### config.mk
export PLATFORM = ihp-sg13g2
export DESIGN_NAME = vga_text_renderer
export DESIGN_NICKNAME = d
export VERILOG_FILES = /design/src/rtl/vga_text_renderer.sv
export SDC_FILE = /design/constraint.sdc
export NUM_CORES = 1
export LEC_CHECK = 0
export ABC_AREA = 0
export BUFFER_PORTS_ARGS = -buffer_cell sg13g2_buf_2
export CAP_MARGIN = 10
export CORE_MARGIN = 20
export CORE_UTILIZATION = 35
export CTS_CLUSTER_DIAMETER = 100
export DETAILED_ROUTE_END_ITERATION = 7
export PLACE_DENSITY_LB_ADDON = 0.05
export SYNTH_ARGS = -nofsm -noshare
export SYNTH_HDL_FRONTEND = slang
export SYNTH_SLANG_ARGS = --single-unit
### constraint.sdc
create_clock -name clk_i -period 1.05 [get_ports clk_i]
set_input_delay 0.21 -clock clk_i [delete_from_list [all_inputs] [get_ports clk_i]]
set_output_delay 0.21 -clock clk_i [all_outputs]
set_load 0.02 [all_outputs]
### src/rtl/vga_text_renderer.sv
// Text-mode pixel pipeline: beam position -> tile address -> font ROM -> pixel.
// Syncs and DE are delayed to stay aligned with pixels; optional blinking block cursor.
module vga_text_renderer #(
    parameter int                 COLOR_W      = 3,
    parameter logic [COLOR_W-1:0] FG_COLOR     = 3'b111,
    parameter logic [COLOR_W-1:0] BG_COLOR     = 3'b000,
    parameter int                 BLINK_FRAMES = 30
) (
    input  logic               clk_i,
    input  logic               rst_i,
    input  logic [9:0]         hpos_i,
    input  logic [9:0]         vpos_i,
    input  logic               de_i,
    input  logic               hsync_i,
    input  logic               vsync_i,
    output logic [6:0]         col_r_o,
    output logic [4:0]         row_r_o,
    input  logic [6:0]         char_i,
    output logic [10:0]        font_addr_o,
    input  logic [7:0]         font_data_i,
    input  logic               cursor_en_i,
    input  logic [6:0]         cursor_col_i,
    input  logic [4:0]         cursor_row_i,
    output logic [COLOR_W-1:0] rgb_o,
    output logic               hsync_o,
    output logic               vsync_o,
    output logic               de_o
);

    localparam int               CNT_W    = $clog2(BLINK_FRAMES) + 1;
    localparam logic [CNT_W-1:0] CNT_LAST = CNT_W'(BLINK_FRAMES - 1);

    logic             addr_en;
    logic             cursor_hit;
    logic             unused_vpos_msb;

    logic [2:0]       hbit_s1;
    logic [3:0]       vline_s1;
    logic             de_s1, hs_s1, vs_s1, hit_s1;

    logic [2:0]       hbit_s2;
    logic             de_s2, hs_s2, vs_s2, hit_s2;

    logic             font_bit;
    logic             pix;

    logic             vs_prev;
    logic             vsync_fall;
    logic [CNT_W-1:0] blink_cnt;
    logic             blink_on;

    // Rows only need vpos[8:4]; bit 9 is only meaningful in vertical blanking.
    assign unused_vpos_msb = vpos_i[9];

    // Stage 0: tile address straight from the beam, forced to 0 while blanked or in reset.
    assign addr_en    = de_i && !rst_i;
    assign col_r_o    = addr_en ? hpos_i[9:3] : '0;
    assign row_r_o    = addr_en ? vpos_i[8:4] : '0;
    assign cursor_hit = cursor_en_i && (col_r_o == cursor_col_i) && (row_r_o == cursor_row_i);

    // Stage 1 -> font ROM address: char_i arrives one clock after col/row.
    assign font_addr_o = rst_i ? '0 : {char_i, vline_s1};

    // Stage 3 pixel select: MSB of the glyph line is the leftmost pixel.
    assign font_bit = font_data_i[3'd7 - hbit_s2];
    assign pix      = font_bit ^ (hit_s2 && blink_on);

    // NOTE: all pipeline state uses non-blocking assignments so every stage samples
    // the previous stage's value from before the edge, giving exact 1-clock steps.
    always_ff @(posedge clk_i or posedge rst_i) begin
        if (rst_i) begin
            hbit_s1  <= '0;
            vline_s1 <= '0;
            de_s1    <= 1'b0;
            hs_s1    <= 1'b1;
            vs_s1    <= 1'b1;
            hit_s1   <= 1'b0;
            hbit_s2  <= '0;
            de_s2    <= 1'b0;
            hs_s2    <= 1'b1;
            vs_s2    <= 1'b1;
            hit_s2   <= 1'b0;
            rgb_o    <= '0;
            hsync_o  <= 1'b1;
            vsync_o  <= 1'b1;
            de_o     <= 1'b0;
        end else begin
            hbit_s1  <= hpos_i[2:0];
            vline_s1 <= vpos_i[3:0];
            de_s1    <= de_i;
            hs_s1    <= hsync_i;
            vs_s1    <= vsync_i;
            hit_s1   <= cursor_hit;

            hbit_s2  <= hbit_s1;
            de_s2    <= de_s1;
            hs_s2    <= hs_s1;
            vs_s2    <= vs_s1;
            hit_s2   <= hit_s1;

            rgb_o    <= de_s2 ? (pix ? FG_COLOR : BG_COLOR) : '0;
            hsync_o  <= hs_s2;
            vsync_o  <= vs_s2;
            de_o     <= de_s2;
        end
    end

    // Cursor blink: one count per frame, taken on the vsync falling edge.
    assign vsync_fall = vs_prev && !vsync_i;

    always_ff @(posedge clk_i or posedge rst_i) begin
        if (rst_i) begin
            vs_prev   <= 1'b1;
            blink_cnt <= '0;
            blink_on  <= 1'b1;
        end else begin
            vs_prev <= vsync_i;
            if (vsync_fall) begin
                if (blink_cnt == CNT_LAST) begin
                    blink_cnt <= '0;
                    blink_on  <= !blink_on;
                end else begin
                    blink_cnt <= blink_cnt + CNT_W'(1);
                end
            end
        end
    end

endmodule

==> flow_metrics.tcl, run 1 <==
set metrics [dict create \
    drv_fanout 0 \
    rsz0062_at_grt "false" \
    grtUsagemetal3_pct 8.86 \
    tapCellCount 0 \
    die_w_um 125 \
    fmax_ghz 1.00 \
    antennaDiodeCount 0 \
    wl_um 5740 \
    detail-route-antenna-nets 0 \
    drc_errors 0 \
    syn_nets 196 \
    leakagePower_nw 222 \
    drt_iter0_markers 34 \
    gr-total-overflow 0 \
    required_ps 840 \
    crit_path_start_kind "input pin" \
    drive_above_1_share_pct 40.6 \
    drtPass1Iterations 4 \
    slew_headroom_pct 93.5 \
    synthesis.area_mm2 0.00255 \
    viasPerCell 5.17 \
    via_count 1261 \
    grt_start_max_net_pins 9 \
    tritoncts "done" \
    wl_per_cell_um 23.5 \
    slowest_stage "nor2b_2" \
    hold_viol 0 \
    dp_hpwl_um 4840 \
    yosysWarnings 1 \
    htreeDepth 3 \
    hold_class "in -> reg" \
    timing.final.ws_setup_ps 53.3 \
    dieArea_mm2 0.0157 \
    period_needed_ps 997 \
    area_growth_pct 38.0 \
    gr-usage-metal4_pct 0 \
    ff2ff_path_depth 6 \
    metal2_usage_pct 11.9 \
    finClkSkew_ps 0.967 \
    clock_path_buffers 2 \
    period_share_pct 94.9 \
    rows 21 \
    start_util_pct 37.7 \
    cp_common_cell "buf_2" \
    cts.clk_slew.worst_paths_ps 30 \
    status "finished, final reports clean" \
    critPathLaunch "de_i" \
    final_common_cell "buf_2" \
    worst_hold_slack_ps 85.5 \
    slowest_delay_ps 130 \
    grt_first_pass_wirelength_um 8580 \
    ys_seq_area_share_pct 55.8 \
    numCtsBuffers 9 \
    r2r_slack_ps 150 \
    synth-main-ff-cell "dfrbpq_1" \
    gp_congestion 0.625 \
    grt_pass1_vias 1371 \
    maxCapViolCount 0 \
    portBuffers 80 \
    path_cells "buf_2, nor2b_2, buf_8, buf_4, and2_1, buf_2" \
    synth_seq_cells 29 \
    syn_area_per_cell_um2 17.8 \
    io_pins 82 \
    regToRegEndpoint "blink_cnt[4]" \
    core_mm2 0.00674 \
    fin_nets 296 \
    cts_sinks 29 \
    critPathCapture "col_r_o[4]" \
    cpLargestDelayFamily "buffers and inverters" \
    endpoint_kind "primary output" \
    setup_violations 0 \
    fp.dieH_um 125 \
    clock_latency_ps 210 \
    synth.distinct_cells 28 \
    place_ws_ps -37.0 \
    critPathMaxFanout 7 \
    pwr_density_cell_mw_per_mm2 754 \
    cts-root-buf "buf_4" \
    antenna_found_initial 0 \
    crit_cells 6 \
    critPathKind "in -> out" \
    worst_pin_slew_ps 162 \
    netlist_instances 143 \
    grt_most_used_layer "Metal2" \
    crit_arrival_ps 790 \
    slew_viol_final 0 \
    layout_common_cells "buf_2, dfrbpq_1, nor2b_1" \
    ir_drop_v 0.00281 \
    r2r-start "vs_s1" \
    cp_num_buf_inv 4 \
    grt_use_total_pct 5.10 \
]
[stage by stage]
step	util [%]	TNS, ps	cell area, um^2	power [mW]	cells
final	52.1	0	3510	2.65	244
after global routing	52.1	0	3510	2.77	244
after global placement	49.6	-18.3	3350	2.07	232
after floorplan	-	0	2550	1.91	143
after CTS	51.8	0	3490	2.67	244
after detailed placement	49.6	-37.0	3350	2.08	232
[cell families (layout without fill, tap and decap cells)]
group                  count (synthesis)  in the layout  synth area share, %
AO/OA/AOI/OAI                         21             21                 7.98
multiplexers                           3              3                 3.71
flip-flops                            29             29                 55.8
buffers and inverters                 18            119                 4.35
XOR/XNOR                               7              7                 3.99
AND/OR/NAND/NOR                       65             65                 24.2
[synthesized netlist by cell type, types with 2 or more instances]
library cell  count  area, um^2
dfrbpq_1         29        1420
nor2b_1          16         145
o21ai_1          14         127
inv_1            12        65.3
and2_1           11        99.8
nand2b_1          8        72.6
nor2_1            7        50.8
nand3_1           6        54.4
buf_1             5        36.3
a22oi_1           4        43.4
nand2_1           4        29.0
xor2_1            4        58.1
nor4_1            3        32.7
xnor2_1           3        43.5
a21oi_1           2        18.1
mux4_1            2        76.2
nand4_1           2        21.8
[sequential cells by signal, summed over array words and instances, names as in the netlist, 3 cells and up]
register,flops
hbit_s2,3
blink_cnt,6
vline_s1,4
hbit_s1,3
[power by group]
part / switching, mW / internal (mW) / total, mW
sequential: 0.0601 / 1.63 / 1.69
combinational: 0.200 / 0.185 / 0.384
clock: 0.253 / 0.321 / 0.574
total: 0.512 / 2.14 / 2.65
[routing by layer]
metal,wire length (um),vias to the layer above,part of all wire [%]
Metal1,-,702,-
Metal2,3010,552,52
Metal3,2710,7,47
Metal4,19,0,0.33
Metal5,0,-,0
[cell type report]
type	count	area, um^2
Fill cell	398	3230
Sequential cell	29	1420
Multi-Input combinational cell	96	1010
Timing Repair Buffer	95	864
Clock buffer	9	131
Inverter	12	67.1
Clock inverter	3	16.3
[what timing repair did]
item,CTS,global route
hold buffers,0,0
gates resized for setup,0,3
setup buffers,0,0
endpoints found under the setup margin,0,6
endpoints found under the hold margin,0,0
[worst min-delay path by stage]
stage,start,cells past startpoint,end
CTS,vpos_i[3],1,vline_s1[3]
global placement,de_s1,0,de_s2
floorplan,de_s1,0,de_s2
detailed placement,de_s1,0,de_s2
global route,hpos_i[0],1,hbit_s1[0]
finish,vpos_i[3],1,vline_s1[3]
Power figures use the tool's default switching activity.
==> run 2: changes to the inputs <==
--- a/config.mk
+++ b/config.mk
@@ -8,10 +8,10 @@
 export ABC_AREA = 0
 export BUFFER_PORTS_ARGS = -buffer_cell sg13g2_buf_2
 export CAP_MARGIN = 10
-export CORE_MARGIN = 20
 export CORE_UTILIZATION = 35
 export CTS_CLUSTER_DIAMETER = 100
 export DETAILED_ROUTE_END_ITERATION = 7
+export MAX_ROUTING_LAYER = Metal4
 export PLACE_DENSITY_LB_ADDON = 0.05
 export SYNTH_ARGS = -nofsm -noshare
 export SYNTH_HDL_FRONTEND = slang
==> flow_metrics.tcl, run 2 (synthesis results as in run 1) <==
set metrics [dict create \
    status "finished, final reports clean" \
    slew_viol_final 0 \
    cts_sinks 29 \
    antennaDiodeCount 0 \
    r2r_slack_ps 170 \
    ir_drop_v 0.00376 \
    largest_register_ffs 6 \
    reg_top3 "blink_cnt x6, vline_s1 x4" \
    grt_pass1_vias 1336 \
    finClkSkew_ps 1.95 \
    rsz0062_at_grt "false" \
    drv_fanout 0 \
    io_pins 82 \
    drtPass1Iterations 4 \
    rows 22 \
    dp_hpwl_um 4720 \
    top_register "blink_cnt" \
    post-cts-setup-buffer-count 0 \
    gp_congestion 0.789 \
    numCtsBuffers 9 \
    tritoncts "done" \
    drc_errors 0 \
    start_util_pct 36.0 \
    critPathMaxFanout 4 \
    place_inst 235 \
    tapCellCount 0 \
    cts_resized 0 \
    pwr_density_cell_mw_per_mm2 750 \
    crit_arrival_ps 790 \
    regToRegEndpoint "rgb_o[1]" \
    worst_pin_slew_ps 140 \
    grt_use_total_pct 7.49 \
    fmax_ghz 0.999 \
    fin_nets 299 \
    setup_violations 0 \
    period_share_pct 95.3 \
    cts.clk_slew.worst_paths_ps 40 \
    cts-root-buf "buf_4" \
    hold_class "in -> reg" \
    area_growth_pct 38.3 \
    drive_above_1_share_pct 40.5 \
    holdBufCountCts 0 \
    final_common_cell "buf_2" \
    core_mm2 0.00707 \
    dieArea_mm2 0.0145 \
    clock_path_buffers 2 \
    critPathKind "in -> out" \
    timing.final.ws_setup_ps 49.3 \
    instances_no_fill 247 \
    grt_first_pass_wirelength_um 8430 \
    endpoint_kind "primary output" \
    via_count 1232 \
    hp-start "vpos_i[3]" \
    period_needed_ps 1000 \
    crit_path_start_kind "input pin" \
    hold_viol 0 \
    gr-total-overflow 0 \
    die_w_um 120 \
    clock_latency_ps 210 \
    detail-route-antenna-nets 0 \
    r2r-start "hbit_s2[2]" \
    min_to "vline_s1[3]" \
    wl_um 5540 \
    critPathLaunch "rst_i" \
    place_ws_ps -48.8 \
    portBuffers 80 \
    viasPerCell 4.99 \
    leakagePower_nw 241 \
    required_ps 840 \
    maxCapViolCount 0 \
    tns_ps 0 \
    ff2ff_path_depth 4 \
    slew_headroom_pct 94.4 \
    wl_per_cell_um 22.4 \
    fp.dieH_um 120 \
    antenna_found_initial 0 \
    hold_path_depth 1 \
    drt_iter0_markers 51 \
    layout_common_cells "buf_2, dfrbpq_1, nor2b_1" \
    grt_start_max_net_pins 9 \
    htreeDepth 3 \
]
run 2: cell types whose count changed in the layout (fill, tap and decap cells not counted):
cell / before / now
buf_2: 83 / 85
buf_1: 10 / 12
buf_8: 1 / 0
run 2: cell type report:
type	count	area, um^2
flip-flops and latches	29	1420
repair buffers	98	873
inverters	12	67.1
fillers	423	3540
clock inverters	3	16.3
clock buffers	9	131
multi-input cells	96	1010
run 2: how the worst max path moves through the flow:
stage / end / depth (start not counted)
3_5_place_dp: hit_s1 / 6
6_report: col_r_o[0] / 7
3_3_place_gp: hit_s1 / 7
5_1_grt: col_r_o[2] / 6
2_1_floorplan: hit_s1 / 5
4_1_cts: col_r_o[0] / 7
run 2: stage by stage:
stage                     util, %  instance area [um^2]  hold WS (ps)  power, mW
final                        49.8                  3520          86.8       2.64
after CTS                    49.8                  3520          76.8       2.66
after detailed placement     47.7                  3370           184       2.09
after floorplan                 -                  2550           184       1.91
after global placement       47.7                  3370           185       2.07
after global routing         49.8                  3520          63.0       2.76
run 2: worst max-delay path, cell delays in order:
cell and delay [ps]:
buf_2 60, buf_1 70, nor2b_2 70, buf_2 100
buf_2 90, and2_1 90, buf_2 100
run 2: layer usage:
metal / GRT usage (%) / wire length (um)
Metal3: 8.50 / 2470
Metal2: 13.7 / 3040
Metal4: 0 / 34
Metal5: - / 0
run 2: power breakdown:
part | internal, mW | total, mW | switching, mW
clock | 0.321 | 0.569 | 0.248
combinational | 0.184 | 0.382 | 0.197
sequential | 1.63 | 1.69 | 0.0609
total | 2.13 | 2.64 | 0.506
==> run 3: changes to the inputs <==
--- a/config.mk
+++ b/config.mk
@@ -8,6 +8,7 @@
 export ABC_AREA = 0
 export BUFFER_PORTS_ARGS = -buffer_cell sg13g2_buf_2
 export CAP_MARGIN = 10
+export CORE_ASPECT_RATIO = 1.4
 export CORE_UTILIZATION = 35
 export CTS_CLUSTER_DIAMETER = 100
 export DETAILED_ROUTE_END_ITERATION = 7
==> flow_metrics.tcl, run 3 (synthesis results as in run 1) <==
set metrics [dict create \
    portBuffers 80 \
    dieArea_mm2 0.0146 \
    holdBufCountCts 0 \
    path_cells "buf_2, nor2b_2, buf_2, buf_1, and2_1, buf_2" \
    io_pins 82 \
    start_util_pct 36.2 \
    gr-total-overflow 0 \
    fp.dieH_um 136 \
    worst_pin_slew_ps 155 \
    drive_above_1_share_pct 41.0 \
    crit_arrival_ps 810 \
    htreeDepth 3 \
    period_needed_ps 1020 \
    cp_num_buf_inv 4 \
    slowest_stage "nor2b_2" \
    hold_path_depth 1 \
    cts.clk_slew.worst_paths_ps 40 \
    leakagePower_nw 236 \
    wl_per_cell_um 22.7 \
    critPathMaxFanout 5 \
    wl_um 5660 \
    hold_class "in -> reg" \
    slew_headroom_pct 93.8 \
    cts-root-buf "buf_4" \
    p_comb_share_pct 14.4 \
    largest_register_ffs 6 \
    die_w_um 107 \
    drtPass1Iterations 4 \
    hold_viol 0 \
    viasPerCell 5.12 \
    fmax_ghz 0.983 \
    cpLargestDelayFamily "buffers and inverters" \
    rsz0062_at_grt "true" \
    post-route-util_pct 50.3 \
    setup_violations 0 \
    core_mm2 0.00703 \
    critPathKind "in -> out" \
    cp_common_cell "buf_2" \
    tritoncts "done" \
    cts_sinks 29 \
    dp_hpwl_um 4810 \
    required_ps 840 \
    swShare_pct 19.3 \
    grt_start_max_net_pins 9 \
    drv_fanout 0 \
    detail-route-antenna-nets 0 \
    endpoint_kind "primary output" \
    p_clk_share_pct 21.7 \
    crit_cells 6 \
    numCtsBuffers 9 \
    period_share_pct 96.9 \
    ir_drop_v 0.00662 \
    grt_pass1_vias 1382 \
    slew_viol_final 0 \
    grt_first_pass_wirelength_um 8690 \
    ff2ff_path_depth 5 \
    power.internal_mw 2.14 \
    layout_common_cells "buf_2, dfrbpq_1, nor2b_1" \
    status "finished, final reports clean" \
    rows 26 \
    gp_congestion 0.730 \
    critPathLaunch "de_i" \
    antennaDiodeCount 0 \
    r2r-start "vs_s1" \
    top_register "blink_cnt" \
    reg_top3 "blink_cnt x6, vline_s1 x4" \
    power_mw 2.65 \
    clock_latency_ps 210 \
    slowest_delay_ps 120 \
    maxCapViolCount 0 \
    final_common_cell "buf_2" \
    hp-start "hpos_i[0]" \
    drc_errors 0 \
    via_count 1276 \
    seq_power_share_pct 63.9 \
    pwr_density_cell_mw_per_mm2 748 \
    grt_use_total_pct 7.88 \
    clock_path_buffers 2 \
    crit_path_start_kind "input pin" \
    fin_nets 301 \
    switching_power_mw 0.511 \
    finClkSkew_ps 3.61 \
    tapCellCount 0 \
    antenna_found_initial 0 \
    worst_hold_slack_ps 83.7 \
    drt_iter0_markers 77 \
    tns_ps 0 \
    area_growth_pct 38.9 \
]
## run 3: cell count changes in the layout (fill, tap and decap cells not counted), sizes merged
cell,delta
buf,+2
## run 3: worst paths after layout
check,end,slack (ps)
setup / recovery,col_r_o[1],30
hold / removal,hbit_s1[0],80
setup reg to reg,blink_on,150
hold reg to reg,hs_s2,190
max in group asynchronous,hs_s1,280
min in group asynchronous,vline_s1[0],580
## run 3: through the flow
stage / std cells / setup WS [ps] / instance area [um^2]
2_1_floorplan: 143 / 61.5 / 2550
3_3_place_gp: 237 / -54.2 / 3380
3_5_place_dp: 237 / -84.3 / 3380
4_1_cts: 249 / 20.1 / 3530
5_1_grt: 249 / -13.5 / 3540
6_report: 249 / 32.6 / 3540
## run 3: layout make-up
type	count	area (um^2)
fill	426	3490
multi-input combinational	96	1020
clock inverter	3	16.3
timing repair buffer	100	884
sequential	29	1420
clock buffer	9	131
inverter	12	67.1
## run 3: power groups by stage
stage / Clock [mW] / Sequential (mW) / Combinational, mW
floorplan: 0 / 1.69 / 0.222
global placement: 0 / 1.70 / 0.368
detailed placement: 0 / 1.71 / 0.380
CTS: 0.598 / 1.69 / 0.383
global route: 0.648 / 1.70 / 0.424
finish: 0.574 / 1.69 / 0.382
## run 3: layer usage
layer   up-vias  wire length, um  GRT usage (%)
Metal2      542             3100           14.7
Metal4        0               76              0
Metal1      716                -              -
Metal3       18             2480           8.70
Metal5        -                0              -
## run 3: repair_timing
| action | in CTS | in global routing |
|---|---|---|
| resized for setup | 2 | 2 |
| endpoints found under the setup margin | 4 | 7 |
| pin swaps | 0 | 0 |
| setup buffers | 0 | 0 |
| endpoints found under the hold margin | 0 | 0 |
